[src/rtl/dmem_arb_pkg.sv]
// Shared types for the data-memory arbiter: FSM states, requester ids, latched transaction
// record and the byte-lane merge used by read-modify-write stores.
package dmem_arb_pkg;

    typedef enum logic [1:0] {
        IDLE   = 2'd0,
        ACCESS = 2'd1,
        MERGE  = 2'd2,
        RESP   = 2'd3
    } arb_state_e;

    typedef enum logic {
        REQ_C = 1'b0,
        REQ_L = 1'b1
    } req_id_e;

    // The low two address bits are always zero for a granted access, so only the word index is kept.
    typedef struct packed {
        req_id_e     id;
        logic        we;
        logic [29:0] waddr;
        logic [31:0] wdata;
        logic [3:0]  be;
    } txn_t;

    function automatic logic [31:0] merge_bytes(input logic [31:0] old_word,
                                                input logic [31:0] new_word,
                                                input logic [3:0]  be);
        logic [31:0] res;
        for (int b = 0; b < 4; b++) begin
            res[8*b +: 8] = be[b] ? new_word[8*b +: 8] : old_word[8*b +: 8];
        end
        return res;
    endfunction

endpackage

[src/rtl/dmem_arbiter_if.sv]
// Bundle of the two requester ports (C = CPU load/store unit, L = UART loader) and the
// single-port data-memory port; the arbiter uses the slave view, the environment the master view.
interface dmem_arbiter_if;

    logic        c_req;
    logic        c_we;
    logic [31:0] c_addr;
    logic [31:0] c_wdata;
    logic [3:0]  c_be;
    logic [31:0] c_rdata;
    logic        c_ack;
    logic        c_err;

    logic        l_req;
    logic        l_we;
    logic [31:0] l_addr;
    logic [31:0] l_wdata;
    logic [3:0]  l_be;
    logic [31:0] l_rdata;
    logic        l_ack;
    logic        l_err;

    logic        m_read;
    logic        m_write;
    logic [31:0] m_addr;
    logic [31:0] m_din;
    logic [31:0] m_dout;

    modport slave (
        input  c_req, c_we, c_addr, c_wdata, c_be,
        output c_rdata, c_ack, c_err,
        input  l_req, l_we, l_addr, l_wdata, l_be,
        output l_rdata, l_ack, l_err,
        output m_read, m_write, m_addr, m_din,
        input  m_dout
    );

    modport master (
        output c_req, c_we, c_addr, c_wdata, c_be,
        input  c_rdata, c_ack, c_err,
        output l_req, l_we, l_addr, l_wdata, l_be,
        input  l_rdata, l_ack, l_err,
        input  m_read, m_write, m_addr, m_din,
        output m_dout
    );

endinterface

[src/rtl/dmem_rr_picker.sv]
// Two-way round-robin picker: the pointer names the side favoured on contention and moves to
// the opposite side of whichever requester was just served.
module dmem_rr_picker
    import dmem_arb_pkg::*;
#(
    parameter bit RST_PRIO = 1'b0
) (
    input  logic     clk,
    input  logic     rst_n,
    input  logic [1:0] req_i,        // bit 0 = C, bit 1 = L
    input  logic     done_i,
    input  req_id_e  done_id_i,
    output logic     grant_valid_o,
    output req_id_e  grant_id_o
);

    req_id_e ptr_q, ptr_d;

    // NOTE: every always_comb output gets a default first, so no path can leave it unassigned and infer a latch.
    always_comb begin
        grant_valid_o = |req_i;
        grant_id_o    = ptr_q;
        if (req_i == 2'b01) begin
            grant_id_o = REQ_C;
        end else if (req_i == 2'b10) begin
            grant_id_o = REQ_L;
        end
    end

    always_comb begin
        ptr_d = ptr_q;
        if (done_i) begin
            ptr_d = (done_id_i == REQ_C) ? REQ_L : REQ_C;
        end
    end

    // NOTE: state registers use non-blocking assignment so every flop samples pre-edge values.
    always_ff @(posedge clk or negedge rst_n) begin
        if (!rst_n) begin
            ptr_q <= req_id_e'(RST_PRIO);
        end else begin
            ptr_q <= ptr_d;
        end
    end

endmodule

[src/rtl/dmem_arbiter.sv]
// Round-robin arbiter sharing one single-port word memory between the CPU (C) and loader (L).
// Define DMEM_ARB_RMW_EN to enable byte-lane stores via read-modify-write.
module dmem_arbiter
    import dmem_arb_pkg::*;
#(
    parameter int ADDR_W   = 16,
    parameter bit RST_PRIO = 1'b0
) (
    input  logic          clk,
    input  logic          rst_n,
    dmem_arbiter_if.slave bus,
    output logic          busy_o
);

    arb_state_e  state_q, state_d;
    txn_t        txn_q, txn_d;
    logic        err_q, err_d;
    logic [31:0] rdata_c_q, rdata_c_d;
    logic [31:0] rdata_l_q, rdata_l_d;
    logic [31:0] old_q, old_d;

    logic        grant_valid;
    req_id_e     grant_id;
    txn_t        req_txn;
    logic [31:0] req_addr;
    logic        req_bad;
    logic        partial_store;
    logic [31:0] word_addr;

    dmem_rr_picker #(
        .RST_PRIO (RST_PRIO)
    ) u_picker (
        .clk           (clk),
        .rst_n         (rst_n),
        .req_i         ({bus.l_req, bus.c_req}),
        .done_i        (state_q == RESP),
        .done_id_i     (txn_q.id),
        .grant_valid_o (grant_valid),
        .grant_id_o    (grant_id)
    );

    always_comb begin
        req_txn.id    = REQ_C;
        req_txn.we    = bus.c_we;
        req_txn.wdata = bus.c_wdata;
        req_txn.be    = bus.c_be;
        req_addr      = bus.c_addr;
        if (grant_id == REQ_L) begin
            req_txn.id    = REQ_L;
            req_txn.we    = bus.l_we;
            req_txn.wdata = bus.l_wdata;
            req_txn.be    = bus.l_be;
            req_addr      = bus.l_addr;
        end
        req_txn.waddr = req_addr[31:2];
        req_bad       = ((req_addr >> ADDR_W) != 32'd0) || (req_addr[1:0] != 2'b00);
    end

`ifdef DMEM_ARB_RMW_EN
    assign partial_store = txn_q.we && (txn_q.be != 4'hF) && (txn_q.be != 4'h0);
`else
    assign partial_store = 1'b0;
`endif

    assign word_addr = {txn_q.waddr, 2'b00};

    always_comb begin
        state_d     = state_q;
        txn_d       = txn_q;
        err_d       = err_q;
        rdata_c_d   = rdata_c_q;
        rdata_l_d   = rdata_l_q;
        old_d       = old_q;
        bus.m_read  = 1'b0;
        bus.m_write = 1'b0;
        bus.m_addr  = 32'd0;
        bus.m_din   = 32'd0;

        unique case (state_q)
            IDLE: begin
                if (grant_valid) begin
                    txn_d   = req_txn;
                    err_d   = req_bad;
                    state_d = req_bad ? RESP : ACCESS;
                end
            end
            ACCESS: begin
                bus.m_addr = word_addr;
                state_d    = RESP;
                if (!txn_q.we) begin
                    bus.m_read = 1'b1;
                    if (txn_q.id == REQ_C) begin
                        rdata_c_d = bus.m_dout;
                    end else begin
                        rdata_l_d = bus.m_dout;
                    end
                end else if (partial_store) begin
                    bus.m_read = 1'b1;
                    old_d      = bus.m_dout;
                    state_d    = MERGE;
                end else begin
                    // Without RMW any nonzero byte-enable is a full-word write; be == 0 is a no-op store.
                    bus.m_write = (txn_q.be != 4'h0);
                    bus.m_din   = txn_q.wdata;
                end
            end
            MERGE: begin
                bus.m_addr  = word_addr;
                bus.m_write = 1'b1;
                bus.m_din   = merge_bytes(old_q, txn_q.wdata, txn_q.be);
                state_d     = RESP;
            end
            RESP: begin
                state_d = IDLE;
            end
            default: begin
                state_d = IDLE;
            end
        endcase
    end

    always_ff @(posedge clk or negedge rst_n) begin
        if (!rst_n) begin
            state_q   <= IDLE;
            err_q     <= 1'b0;
            rdata_c_q <= 32'd0;
            rdata_l_q <= 32'd0;
        end else begin
            state_q   <= state_d;
            err_q     <= err_d;
            rdata_c_q <= rdata_c_d;
            rdata_l_q <= rdata_l_d;
        end
    end

    // NOTE: payload registers need no reset; they are only observed while state_q qualifies them.
    always_ff @(posedge clk) begin
        txn_q <= txn_d;
        old_q <= old_d;
    end

    assign bus.c_ack   = (state_q == RESP) && (txn_q.id == REQ_C);
    assign bus.l_ack   = (state_q == RESP) && (txn_q.id == REQ_L);
    assign bus.c_err   = bus.c_ack && err_q;
    assign bus.l_err   = bus.l_ack && err_q;
    assign bus.c_rdata = rdata_c_q;
    assign bus.l_rdata = rdata_l_q;
    assign busy_o      = (state_q != IDLE);

endmodule
[src/flat_wrapper.sv]
// flat-port wrapper written by rule: the top's interface ports become plain ports
module dmem_arbiter_flat import dmem_arb_pkg::*;
#(
    parameter int ADDR_W   = 16,
    parameter bit RST_PRIO = 1'b0
)
  (clk, rst_n, busy_o, bus_c_req, bus_c_we, bus_c_addr, bus_c_wdata, bus_c_be, bus_c_rdata, bus_c_ack, bus_c_err, bus_l_req, bus_l_we, bus_l_addr, bus_l_wdata, bus_l_be, bus_l_rdata, bus_l_ack, bus_l_err, bus_m_read, bus_m_write, bus_m_addr, bus_m_din, bus_m_dout);
  dmem_arbiter_if bus_i ();
  input  logic clk;
  input  logic rst_n;
  output logic busy_o;
  input wire logic [$bits(bus_i.c_req)-1:0] bus_c_req;
  input wire logic [$bits(bus_i.c_we)-1:0] bus_c_we;
  input wire logic [$bits(bus_i.c_addr)-1:0] bus_c_addr;
  input wire logic [$bits(bus_i.c_wdata)-1:0] bus_c_wdata;
  input wire logic [$bits(bus_i.c_be)-1:0] bus_c_be;
  output wire logic [$bits(bus_i.c_rdata)-1:0] bus_c_rdata;
  output wire logic [$bits(bus_i.c_ack)-1:0] bus_c_ack;
  output wire logic [$bits(bus_i.c_err)-1:0] bus_c_err;
  input wire logic [$bits(bus_i.l_req)-1:0] bus_l_req;
  input wire logic [$bits(bus_i.l_we)-1:0] bus_l_we;
  input wire logic [$bits(bus_i.l_addr)-1:0] bus_l_addr;
  input wire logic [$bits(bus_i.l_wdata)-1:0] bus_l_wdata;
  input wire logic [$bits(bus_i.l_be)-1:0] bus_l_be;
  output wire logic [$bits(bus_i.l_rdata)-1:0] bus_l_rdata;
  output wire logic [$bits(bus_i.l_ack)-1:0] bus_l_ack;
  output wire logic [$bits(bus_i.l_err)-1:0] bus_l_err;
  output wire logic [$bits(bus_i.m_read)-1:0] bus_m_read;
  output wire logic [$bits(bus_i.m_write)-1:0] bus_m_write;
  output wire logic [$bits(bus_i.m_addr)-1:0] bus_m_addr;
  output wire logic [$bits(bus_i.m_din)-1:0] bus_m_din;
  input wire logic [$bits(bus_i.m_dout)-1:0] bus_m_dout;
  assign bus_i.c_req = bus_c_req;
  assign bus_i.c_we = bus_c_we;
  assign bus_i.c_addr = bus_c_addr;
  assign bus_i.c_wdata = bus_c_wdata;
  assign bus_i.c_be = bus_c_be;
  assign bus_c_rdata = bus_i.c_rdata;
  assign bus_c_ack = bus_i.c_ack;
  assign bus_c_err = bus_i.c_err;
  assign bus_i.l_req = bus_l_req;
  assign bus_i.l_we = bus_l_we;
  assign bus_i.l_addr = bus_l_addr;
  assign bus_i.l_wdata = bus_l_wdata;
  assign bus_i.l_be = bus_l_be;
  assign bus_l_rdata = bus_i.l_rdata;
  assign bus_l_ack = bus_i.l_ack;
  assign bus_l_err = bus_i.l_err;
  assign bus_m_read = bus_i.m_read;
  assign bus_m_write = bus_i.m_write;
  assign bus_m_addr = bus_i.m_addr;
  assign bus_m_din = bus_i.m_din;
  assign bus_i.m_dout = bus_m_dout;
  dmem_arbiter #(.ADDR_W(ADDR_W), .RST_PRIO(RST_PRIO)) u_core (.clk(clk), .rst_n(rst_n), .bus(bus_i), .busy_o(busy_o));
endmodule
[config.mk]
export PLATFORM = asap7
export DESIGN_NAME = dmem_arbiter_flat
export DESIGN_NICKNAME = d
export VERILOG_FILES = /design/src/rtl/dmem_arb_pkg.sv /design/src/rtl/dmem_arbiter_if.sv /design/src/rtl/dmem_rr_picker.sv /design/src/rtl/dmem_arbiter.sv /design/src/flat_wrapper.sv
export SDC_FILE = /design/constraint.sdc
export NUM_CORES = 1
export LEC_CHECK = 0
export BUFFER_PORTS_ARGS = -buffer_cell BUFx4_ASAP7_75t_R
export CORE_MARGIN = 1.2
export CORE_UTILIZATION = 45
export CORNER = TC
export CTS_CLUSTER_DIAMETER = 20
export DETAILED_ROUTE_END_ITERATION = 7
export GPL_TIMING_DRIVEN = 0
export PLACE_DENSITY = 0.75
export SYNTH_ARGS = -nofsm -noshare
export SYNTH_HDL_FRONTEND = slang
export SYNTH_HIERARCHICAL = 1
export SYNTH_MINIMUM_KEEP_SIZE = 0
export SYNTH_SLANG_ARGS = --single-unit
export TNS_END_PERCENT = 20
[constraint.sdc]
# times in ps, capacitances in fF
create_clock -name clk -period 750 [get_ports clk]
set_input_delay 37.5 -clock clk [delete_from_list [all_inputs] [get_ports clk]]
set_output_delay 37.5 -clock clk [all_outputs]
set_load 1 [all_outputs]
Word-level counts from Yosys, hierarchy flattened
Cells that the tools add are included.

Bits in registers: 136. Latch bits: 0. Memory bits (writable): 0. Bits in read-only memories: 0. Input bits: 174. Output and inout bits: 135. Word-level logic and storage cells: 53. Memories: 0.

$add $sub $neg: 0. $mul: 0. Div/mod/pow operators: 0. Order comparisons: 0. Equality and inequality tests: 6. Shift operators: 0. Mux-type cells: 20. Bitwise operators: 2. Reductions and logical operators: 15.

Operators by type and width (number): 32-bit 2-to-1 mux (3); 32-bit case mux with 2 select lines (1); 36-bit 2-to-1 mux (1); 8-bit 2-to-1 mux (4); 32-bit nonzero test (1); 2-bit equality test (second input constant) (3); 1-bit 2-to-1 mux (6); 2-bit 2-to-1 mux (3); 2-bit case mux with 3 select lines (1); 3-bit AND reduction (2); 2-bit by 1-bit equality test with 1-bit output (second input constant) (2); 1-bit logical AND (4); 2-bit nonzero test (2); 4-bit nonzero test (1); 2-bit OR reduction (2); 2-bit zero test (1); 2-bit by 1-bit inequality test with 1-bit output (second input constant) (1); 1-bit inverter (2); 1-bit case mux with 2 select lines (1); 2-bit AND reduction (1); 1-bit logical OR (1).

Longest topological paths before layout
Gate-level depths: netlist (run 1).

Word-level depth: 9. Depth in mapped cells: 9.

Cells and area by module
Netlist (run 1), hierarchy kept.

Modules (own cells, without submodules): dmem_arbiter (instances 1, cells an instance 767, area each 99.917 um^2, seq. area each 45.227 um^2); dmem_rr_picker (instances 1, cells an instance 8, area each 0.962 um^2, seq. area each 0.379 um^2).

Worst setup path before layout (run 1)
No wires, ideal clock.

Path type: register -> register. Start point: register u_core.u_picker.ptr_q. End point: register u_core/txn_q[11] (netlist bit). Data arrival time: 239.6 ps. Required time: 728.8 ps. Setup slack: 489.2 ps. Stages on the path, launching flop included: 8. Path buffers: 3. Cells stage by stage: DFFASRHQNx1 > INVx1 > MAJx2 > BUFx2 > BUFx2 > BUFx2 > OA211x2 > AOI21x1.

Word-level cells in the longest chain between the ends: 3.

Ends and longest elaborated chain: start, declared (line dmem_rr_picker.sv:17) `req_id_e ptr_q, ptr_d;`; start signal, assigned (line dmem_rr_picker.sv:40) `ptr_q <= req_id_e'(RST_PRIO);`; start signal, assigned (line dmem_rr_picker.sv:42) `ptr_q <= ptr_d;`; 1-bit 2-to-1 mux (line dmem_rr_picker.sv:25) `end else if (req_i == 2'b10) begin`; 1-bit 2-to-1 mux (line dmem_rr_picker.sv:23) `if (req_i == 2'b01) begin`; net u_core.grant_id (line dmem_arbiter.sv:23) `req_id_e grant_id;`; 36-bit 2-to-1 mux (line dmem_arbiter.sv:48) `if (grant_id == REQ_L) begin`; end signal, assigned (line dmem_arbiter.sv:138) `txn_q <= txn_d;`; end, declared (line dmem_arbiter.sv:16) `txn_t txn_q, txn_d;`.

The timed path passes the listed nets, and every way through them passes these cells. A chain may end at the register's enable or synchronous reset.

Worst setup path after layout (run 1)
Start point: register u_core.state_q[1]. End point: output port bus_m_din[2].

Word-level cells in the longest chain between the ends: 2.

Ends and longest elaborated chain: start, declared (line dmem_arbiter.sv:15) `arb_state_e state_q, state_d;`; start signal, assigned (line dmem_arbiter.sv:129) `state_q <= state_d;`; 2-bit equality test / 2-bit by 1-bit equality test with 1-bit output (equally long branches); 32-bit case mux with 2 select lines * (line dmem_arbiter.sv:79) `unique case (state_q)`; end, declared (line flat_wrapper.sv:31) `output wire logic [$bits(bus_i.m_din)-1:0] bus_m_din;`.

Every way passes the cells marked *; elsewhere a longest branch is shown, timed or not.

==> flow_summary_export.csv, run 1 <==
group,metric,value,unit
die,design.core.area,217.3,µm²
finish,fin_util,71.93,%
detailed_routing,vias,9021,
timing,period_minus_slack,366.6,ps
clock_network,clk_latency,82,ps
worst_hold_path,hold_path_class,"primary input to flip-flop",
detailed_routing,dr_wl_m4,408,µm
finish,final_common_cell,"BUFx4",
worst_setup_path,cp_slowest_cell,"DFFASRHQNx1",
placed_design,dp.cells,1256,
finish,stdcell_count,1466,
detailed_routing,via_per_inst,6.153,
logic_synthesis,synthXorXnorAreaFrac,0.1590,%
placed_design,hpwl,2192,µm
die,die_h,17.37,µm
finish,drive_gt1_share,53.17,%
global_routing,grt_max_degree,69,
logic_synthesis,avgSynthCellArea,0.1302,µm²
logic_synthesis,synthAdderAreaFrac,0.1301,%
timing,period_share,48.88,%
timing,worst_slew_pin_slew,173.8,ps
timing,skew,4.423,ps
logic_synthesis,synth_top_area_share,25.55,%
worst_setup_path,crit_path_cell_trace,"BUFx4f, INVx1, OR3x1, OA21x2, BUFx2, NOR2x1, BUFx4",
timing,tns,0,ps
detailed_routing,drt_wl_total,2899,µm
worst_setup_path,worstSetupStartpointType,"flip-flop",
global_routing,grtUsageTotal,11.13,%
finish,area_growth,54.95,%
detailed_routing,drtIter0Drc,142,
global_routing,first_global_vias,8244,
clock_network,postCtsSetupRepairBufs,0,
logic_synthesis,ys_seq_elements,136,
detailed_routing,drtAntennaViolNets,0,
logic_synthesis,ys_types,32,
placed_design,place_congestion,0.5827,
die,die_w,17.37,µm
finish,nets,1519,
global_routing,grt_first_pass_wirelength,4263,µm
worst_setup_path,crit_required,713,ps
logic_synthesis,ys_seq_area_share,45.21,%
logic_synthesis,syn_inst,775,
logic_synthesis,ys_warn_count,35,
global_routing,grt_overflow,0,
power,ir_drop,3132,µV
finish,n_antenna_cell,0,
logic_synthesis,syn-cell-area,100.9,µm²
power,total_leakage_power,135.2,nW
timing,rsz0062_at_grt,"false",
logic_synthesis,synth-compound-area-share,26.13,%
worst_setup_path,critPathMaxFanout,8,
worst_setup_path,path_class,"flip-flop to primary output",
run_status,outcome,"finished clean",
clock_network,cts_root_buffer,"BUFx4",
clock_network,h-tree-depth,4,
finish,final_cell_mix,"BUFx4 (307), BUFx2 (224), INVx1 (140), NOR2x1 (95), NAND2x1 (70)",
power,cellPowerDensity,9578,mW/mm²
worst_setup_path,cp-end-kind,"primary output",
clock_network,clk_pin_slew,15,ps
detailed_routing,wl_m2,985,µm
logic_synthesis,synthTopCellsByArea,"DFFASRHQNx1 (26%), DFFHQNx1 (20%), NOR2x1 (8.2%)",
detailed_routing,drc,0,
timing,fmax,2728,MHz
logic_synthesis,yosys.area_share.simple,16.84,%
logic_synthesis,synth_comb_area_leader,"compound AO/OA/AOI/OAI gates",
logic_synthesis,synth_top_area_cell,"DFFASRHQNx1",
finish,nFillCells,1119,
clock_network,cts_buffers,17,
die,initial_utilization,46.42,%
die,ioPinCount,309,
flow_run,maxCapViolCount,0,
timing,slew_headroom,45.70,%
detailed_routing,route.m3.wl,1340,µm
worst_setup_path,max_stage_delay,57,ps
worst_setup_path,crit_family,"buffers and inverters",
timing,hold_viol_final,0,
clock_network,cts_tree,"done",
power,fin_total_pwr,1.497,mW
die,fp-row-count,54,
clock_network,cts-resized-gates,0,
timing,whs,4.235,ps
worst_setup_path,crit_buf_inv,4,
placed_design,port_buffers,306,
timing,slew_viol_final,0,
timing,timing.final.setup_violations,0,
die,dieArea,301.8,µm²
worst_setup_path,crit_arrival,329,ps
detailed_routing,detail_route.wl_per_cell,1.977,µm
clock_network,cts.sinks,136,
detailed_routing,dr.pass1.iters,4,
clock_network,clk_path_buf_depth,2,
[synthesized netlist by cell type]
cell type and n:
INVx2 2, DFFHQNx1 68, BUFx3 6, AO21x2 28
OAI21x1 1, AOI21x1 68, TIELOx1 1, OA21x2 41
OR2x4 1, MAJx2 1, OR3x1 5, AND4x1 1
BUFx12f 4, AND3x1 3, OR5x1 6, OR4x1 2
BUFx4f 1, OR2x2 3, INVx1 140, TIEHIx1 2
DFFASRHQNx1 68, OA211x2 67, BUFx2 45, AO22x1 1
AO21x1 38, AND2x2 2, XNOR2x2 1, NAND2x1 70
NOR2x1 95, BUFx6f 2, AND2x4 1, NAND2x2 1
[per-stage QoR]
| step | area [µm²] | worst slack, ps |
|---|---|---|
| floorplan | 103.8 | 489.2 |
| global placement | 138.2 | 448.8 |
| detailed placement | 138.2 | 447.4 |
| CTS | 148.2 | 382.2 |
| global route | 156.3 | 369.3 |
| finish | 156.3 | 383.4 |
[power breakdown]
| part | total (mW) | switching (mW) | internal [mW] |
|---|---|---|---|
| clock network | 0.213 | 0.0878 | 0.125 |
| registers | 0.471 | 0.0748 | 0.396 |
| logic | 0.814 | 0.357 | 0.456 |
| total | 1.50 | 0.520 | 0.977 |
[worst min-delay path, cell delays in order]
cell	delay (ps)
BUFx4	22
NAND2x1	9
OA211x2	24
AOI21x1	8
[registers in the layout, indices dropped and copies added, names as in the netlist]
signal	cells
u_core/err_q	1
u_core/u_picker/ptr_q	1
u_core/bus.c_rdata	32
u_core/bus.l_rdata	32
u_core/state_q	2
u_core/txn_q	68
[path summary, 6_finish.rpt]
path | startpoint | endpoint | slack, ps | cells after the start
setup / recovery | u_core/state_q[1] | bus_m_din[2] | 383 | 7
hold / removal | bus_l_wdata[13] | u_core/txn_q[17] | 4 | 4
setup reg to reg | u_core/u_picker/ptr_q | u_core/txn_q[33] | 435 | 8
hold reg to reg | u_core/txn_q[7] | u_core/txn_q[7] | 54 | 1
max in group asynchronous | rst_n | u_core/err_q | 683 | 3
min in group asynchronous | rst_n | u_core/bus.l_rdata[12] | 12 | 3
[area by class of cell]
type,count,area [µm²],share of cell area (%)
clock inverters,9,0.7436,0.4757
well taps,108,3.149,2.015
multi-input cells,436,43.64,27.92
repair buffers,484,44.21,28.28
clock buffers,23,4.403,2.817
flip-flops and latches,136,45.61,29.18
plain buffers,58,5.263,3.367
inverters,142,6.240,3.992
tie cells,70,3.062,1.959
[layer usage]
layer | vias up | share of wire (%) | global-route usage (%)
M1 | 3548 | - | -
M2 | 4668 | 34 | 22.47
M3 | 640 | 46 | 20.96
M4 | 165 | 14 | 7.461
M5 | 0 | 5.7 | 4.085
M6 | 0 | 0 | 0
M7 | - | 0 | 0
[logic make-up (layout without fill, tap and decap cells)]
kind of cell | count (synthesis) | count (layout)
AO/OA/AOI/OAI | 244 | 244
buffers and inverters | 200 | 716
AND/OR/NAND/NOR | 190 | 190
flip-flops | 136 | 136
other | 3 | 70
adder cells (fa/ha/maj) | 1 | 1
XOR/XNOR | 1 | 1
[timing repair]
action / 4_1_cts / 5_1_grt
hold buffers: 67 / 111
endpoints found under the setup margin: 0 / 0
endpoints found under the hold margin: 156 / 106
(Power assumes the default switching activity.)
==> run 2, diff against run 1 <==
- clock period: 750 -> 350 ps (I/O delays scaled with it)
==> run 2 against run 1 <==
Via count up 13%. Critical path depth is 2 higher. Critical endpoint is now u_core/txn_q[20]. Sequential share of layout area fell by 2.6 points. Count of clock-buffer cells in the layout stayed put. Clock power rose by 110%. Total power increased by 130%. Clock skew about the same. First-iteration DRC count decreased by 11%. Routed wire length up 11%.
==> flow_summary_export.csv, run 2 (synthesized netlist as in run 1, its figures left out) <==
group,metric,value,unit
detailed_routing,drc,0,
timing,tns,0,ps
clock_network,clk_latency,82,ps
worst_setup_path,critPathMaxFanout,10,
detailed_routing,route.m3.wl,1599,µm
finish,top_register,"u_core/txn_q",
detailed_routing,detail_route.wl_per_cell,1.930,µm
detailed_routing,dr_wl_m4,437,µm
die,die_h,17.37,µm
clock_network,cts.sinks,136,
finish,final_common_cell,"BUFx2",
timing,timing.final.setup_violations,0,
finish,n_antenna_cell,0,
timing,whs,4.311,ps
power,cellPowerDensity,20260,mW/mm²
timing,worst_slew_pin_slew,135.3,ps
clock_network,cts_root_buffer,"BUFx4",
flow_run,maxCapViolCount,0,
power,total_leakage_power,150.7,nW
global_routing,grt_max_degree,69,
worst_setup_path,crit_arrival,405,ps
finish,largest_register_ffs,68,
finish,nets,1726,
timing,period_minus_slack,335.6,ps
worst_setup_path,cp-end-kind,"flip-flop",
worst_hold_path,hold_path_class,"primary input to flip-flop",
clock_network,cts_tree,"done",
die,die_w,17.37,µm
worst_setup_path,crit_required,419,ps
clock_network,postCtsSetupRepairBufs,0,
detailed_routing,wl_m2,1027,µm
detailed_routing,routed.top_layer,"M5",
timing,slew_headroom,57.72,%
timing,skew,4.420,ps
run_status,outcome,"finished clean",
detailed_routing,via_per_inst,6.075,
detailed_routing,drtIter0Drc,127,
finish,area_growth,70.02,%
detailed_routing,dr.pass1.iters,4,
die,dieArea,301.8,µm²
clock_network,cts_buffers,17,
worst_setup_path,worstSetupStartpointType,"flip-flop",
global_routing,grt_first_pass_wirelength,4603,µm
global_routing,first_global_vias,9246,
timing,slew_viol_final,0,
power,ir_drop,7374,µV
placed_design,port_buffers,306,
clock_network,h-tree-depth,4,
finish,final_cell_mix,"BUFx2 (429), BUFx4 (307), INVx1 (140), NOR2x1 (95), NAND2x1 (70)",
global_routing,grt_overflow,0,
clock_network,clk_path_buf_depth,2,
detailed_routing,drtAntennaViolNets,0,
die,initial_utilization,46.42,%
detailed_routing,drt_wl_total,3229,µm
die,design.core.area,217.3,µm²
die,ioPinCount,309,
placed_design,place_congestion,0.5827,
timing,hold_viol_final,0,
timing,rsz0062_at_grt,"false",
finish,drive_gt1_share,59.36,%
placed_design,hpwl,2192,µm
clock_network,clk_pin_slew,15,ps
timing,fmax,2980,MHz
timing,period_share,95.87,%
worst_setup_path,path_class,"flip-flop to flip-flop",
die,fp-row-count,54,
global_routing,grtUsageTotal,11.89,%
detailed_routing,vias,10160,
[run 2: cell count changes in the layout (fill, tap and decap cells not counted), sizes merged]
cell / before / now
BUF: 565 / 772
[run 2: what timing repair did]
action                                  in CTS  in global routing
hold buffers                               259                129
endpoints found under the setup margin       0                 32
endpoints found under the hold margin      200                 60
[run 2: stage by stage]
stage | power [mW] | instance area, µm² | setup slack [ps] | utilization, % | instances
3_3_place_gp | 2.686 | 138.2 | 53.54 | 63.59 | 1256
5_1_grt | 3.600 | 171.5 | 2.471 | 78.93 | 1673
4_1_cts | 3.364 | 162.3 | 2.158 | 74.70 | 1547
3_5_place_dp | 2.698 | 138.2 | 53.03 | 63.59 | 1256
2_1_floorplan | 2.022 | 103.8 | 89.23 | - | 842
6_report | 3.474 | 171.5 | 14.45 | 78.93 | 1673
[run 2: path summary, 6_finish.rpt]
kind	start	end	slack, ps	cells past startpoint
max in group asynchronous	rst_n	u_core/bus.l_rdata[29]	286	5
max	u_core/u_picker/ptr_q	u_core/txn_q[20]	14	9
max reg2reg	u_core/u_picker/ptr_q	u_core/txn_q[20]	14	9
min reg2reg	u_core/txn_q[23]	u_core/txn_q[23]	71	2
min	bus_m_dout[5]	u_core/bus.c_rdata[5]	4	4
min in group asynchronous	rst_n	u_core/bus.c_rdata[18]	8	5
[run 2: cell type report]
type | instances | area [µm²]
Timing Repair Buffer | 694 | 59.62
Fill cell | 1017 | 45.78
Sequential cell | 136 | 45.61
Multi-Input combinational cell | 436 | 43.64
Inverter | 142 | 6.240
Buffer | 55 | 5.059
Clock buffer | 23 | 4.403
Tap cell | 108 | 3.149
Tie cell | 70 | 3.062
Clock inverter | 9 | 0.7436
[run 2: layer usage]
layer,GRT usage (%),vias up
M7,0,-
M3,23.54,768
M4,7.538,181
M2,23.20,5252
M1,-,3962
M6,0,0
M5,4.192,0
[run 2: power breakdown]
part           internal (mW)  switching [mW]  leakage, nW
clock                  0.268           0.189         7.34
sequential             0.849           0.162         27.5
combinational           1.16           0.842          116
total                   2.28            1.19          151
[run 2: worst max-delay path, stage by stage (launching register included)]
cell and delay (ps):
DFFASRHQNx1 54, INVx1 13, MAJx2 36, BUFx2 38, BUFx2 43, BUFx2 41, OA211x2 36, BUFx2 22
AOI21x1 12, BUFx2 21
==> run 3, diff against run 2 <==
- GPL_TIMING_DRIVEN: 0 -> not set
==> run 3 against run 2 <==
Largest power group unchanged. Non-clock buffer count is 26 lower. Worst setup slack worse by 3.5 ps. Combinational power about the same. Sequential power about the same. Final area is 1.0% lower. Global-route usage is 0.27 points lower. Hold slack gained 1.6 ps.
==> flow_summary_export.csv, run 3 (synthesized netlist as in run 1, its figures left out) <==
group,metric,value,unit
worst_setup_path,worstSetupStartpointType,"flip-flop",
timing,tns,0,ps
die,die_h,17.37,µm
die,dieArea,301.8,µm²
placed_design,hpwl,1986,µm
worst_setup_path,crit_required,419,ps
detailed_routing,wl_m2,989,µm
finish,nFillCells,987,
timing,timing.final.setup_violations,0,
timing,hold_viol_final,0,
flow_run,maxCapViolCount,0,
clock_network,clk_latency,84,ps
global_routing,grtUsageTotal,11.63,%
detailed_routing,drtIter0Drc,206,
finish,top_register,"u_core/txn_q",
worst_hold_path,hold_path_class,"primary input to flip-flop",
finish,largest_register_ffs,68,
timing,fmax,2949,MHz
finish,finish.instance_area,169.8,µm²
placed_design,dp.cells,1211,
timing,whs,5.920,ps
die,design.core.area,217.3,µm²
detailed_routing,drtAntennaViolNets,0,
detailed_routing,drc,0,
worst_setup_path,cp-end-kind,"flip-flop",
detailed_routing,dr.pass1.iters,4,
run_status,outcome,"finished clean",
detailed_routing,route.m3.wl,1523,µm
detailed_routing,detail_route.wl_per_cell,1.906,µm
timing,skew,5.654,ps
power,ir_drop,7032,µV
power,cellPowerDensity,20480,mW/mm²
global_routing,grt_overflow,0,
worst_setup_path,critPathMaxFanout,74,
clock_network,clk_pin_slew,16,ps
global_routing,grt_max_degree,75,
placed_design,place_congestion,0.5802,
finish,drive_gt1_share,58.83,%
worst_setup_path,path_class,"flip-flop to flip-flop",
global_routing,grt_first_pass_wirelength,4492,µm
die,die_w,17.37,µm
die,fp-row-count,54,
timing,period_minus_slack,339.1,ps
detailed_routing,drt_wl_total,3141,µm
placed_design,pre_cts_ws,57.31,ps
timing,worst_slew_pin_slew,162.6,ps
clock_network,h-tree-depth,4,
detailed_routing,vias,9897,
finish,stdcell_count,1648,
clock_network,cts_tree,"done",
placed_design,placed_area,134.4,µm²
global_routing,first_global_vias,8802,
timing,period_share,96.88,%
clock_network,cts_buffers,17,
finish,n_antenna_cell,0,
die,ioPinCount,309,
power,total_leakage_power,147.4,nW
finish,final_cell_mix,"BUFx2 (394), BUFx4 (297), INVx1 (140), NOR2x1 (95), NAND2x1 (69)",
worst_setup_path,crit_arrival,408,ps
die,initial_utilization,46.42,%
timing,setup_ws,10.93,ps
clock_network,cts.sinks,136,
clock_network,clk_path_buf_depth,2,
timing,slew_headroom,49.17,%
placed_design,port_buffers,306,
finish,nets,1701,
detailed_routing,dr_wl_m4,443,µm
finish,final_common_cell,"BUFx2",
finish,area_growth,68.30,%
timing,slew_viol_final,0,
detailed_routing,via_per_inst,6.005,
clock_network,cts_root_buffer,"BUFx4",
run 3: cell types whose count changed in the layout (fill, tap and decap cells not counted), sizes merged:
cell	previous run	this run
INV	151	153
BUF	772	744
XNOR2	1	2
run 3: timing repair:
| action | 4_1_cts | 5_1_grt |
|---|---|---|
| setup buffers | 0 | 9 |
| pin swaps | 2 | 1 |
| endpoints found under the hold margin | 200 | 50 |
| setup endpoints to repair | 30 | 33 |
| cloned | 1 | 0 |
| hold buffers | 252 | 143 |
run 3: where the power goes:
| group | internal, mW | switching (mW) |
|---|---|---|
| logic | 1.16 | 0.831 |
| clock network | 0.261 | 0.203 |
| registers | 0.849 | 0.170 |
| total | 2.27 | 1.20 |
run 3: worst max-delay path, cell delays in order, from the launching register on:
cell	delay [ps]
DFFASRHQNx1	56
INVx1	15
MAJx2	49
BUFx6f	51
NAND2x1	17
OA211x2	41
BUFx2	22
AOI21x1	12
BUFx2	22
run 3: worst paths after layout:
kind                                        from  slack, ps  cells past startpoint                endpoint
setup / recovery           u_core/u_picker/ptr_q         11                      8         u_core/txn_q[8]
hold / removal                    bus_m_dout[14]          6                      4  u_core/bus.c_rdata[14]
setup reg to reg           u_core/u_picker/ptr_q         11                      8         u_core/txn_q[8]
hold reg to reg                  u_core/txn_q[5]         71                      2         u_core/txn_q[5]
max in group asynchronous                  rst_n        295                      5            u_core/err_q
min in group asynchronous                  rst_n         12                      5  u_core/bus.l_rdata[14]
run 3: final cells by class:
cell class / count / area [µm²] / area share [%]
clock buffers: 21 / 4.155 / 2.447
clock inverters: 11 / 1.035 / 0.6097
inverters: 142 / 6.240 / 3.675
multi-input cells: 437 / 43.87 / 25.84
flip-flops and latches: 136 / 45.61 / 26.86
well taps: 108 / 3.149 / 1.855
tie cells: 70 / 3.062 / 1.803
repair buffers: 723 / 62.66 / 36.91
run 3: per-stage QoR:
step                power, mW  utilization, %
floorplan               2.022               -
global placement        2.605           61.86
detailed placement      2.614           61.86
CTS                     3.285           72.89
global route            3.600           78.13
finish                  3.477           78.13
run 3: per-layer routing:
metal / up-vias / track usage, % / share of wire [%]
M7: - / 0 / 0.032
M2: 5082 / 22.49 / 31
M3: 725 / 22.14 / 48
M5: 6 / 4.902 / 5.9
M1: 3913 / - / -
M6: 2 / 0 / 0
M4: 169 / 7.939 / 14
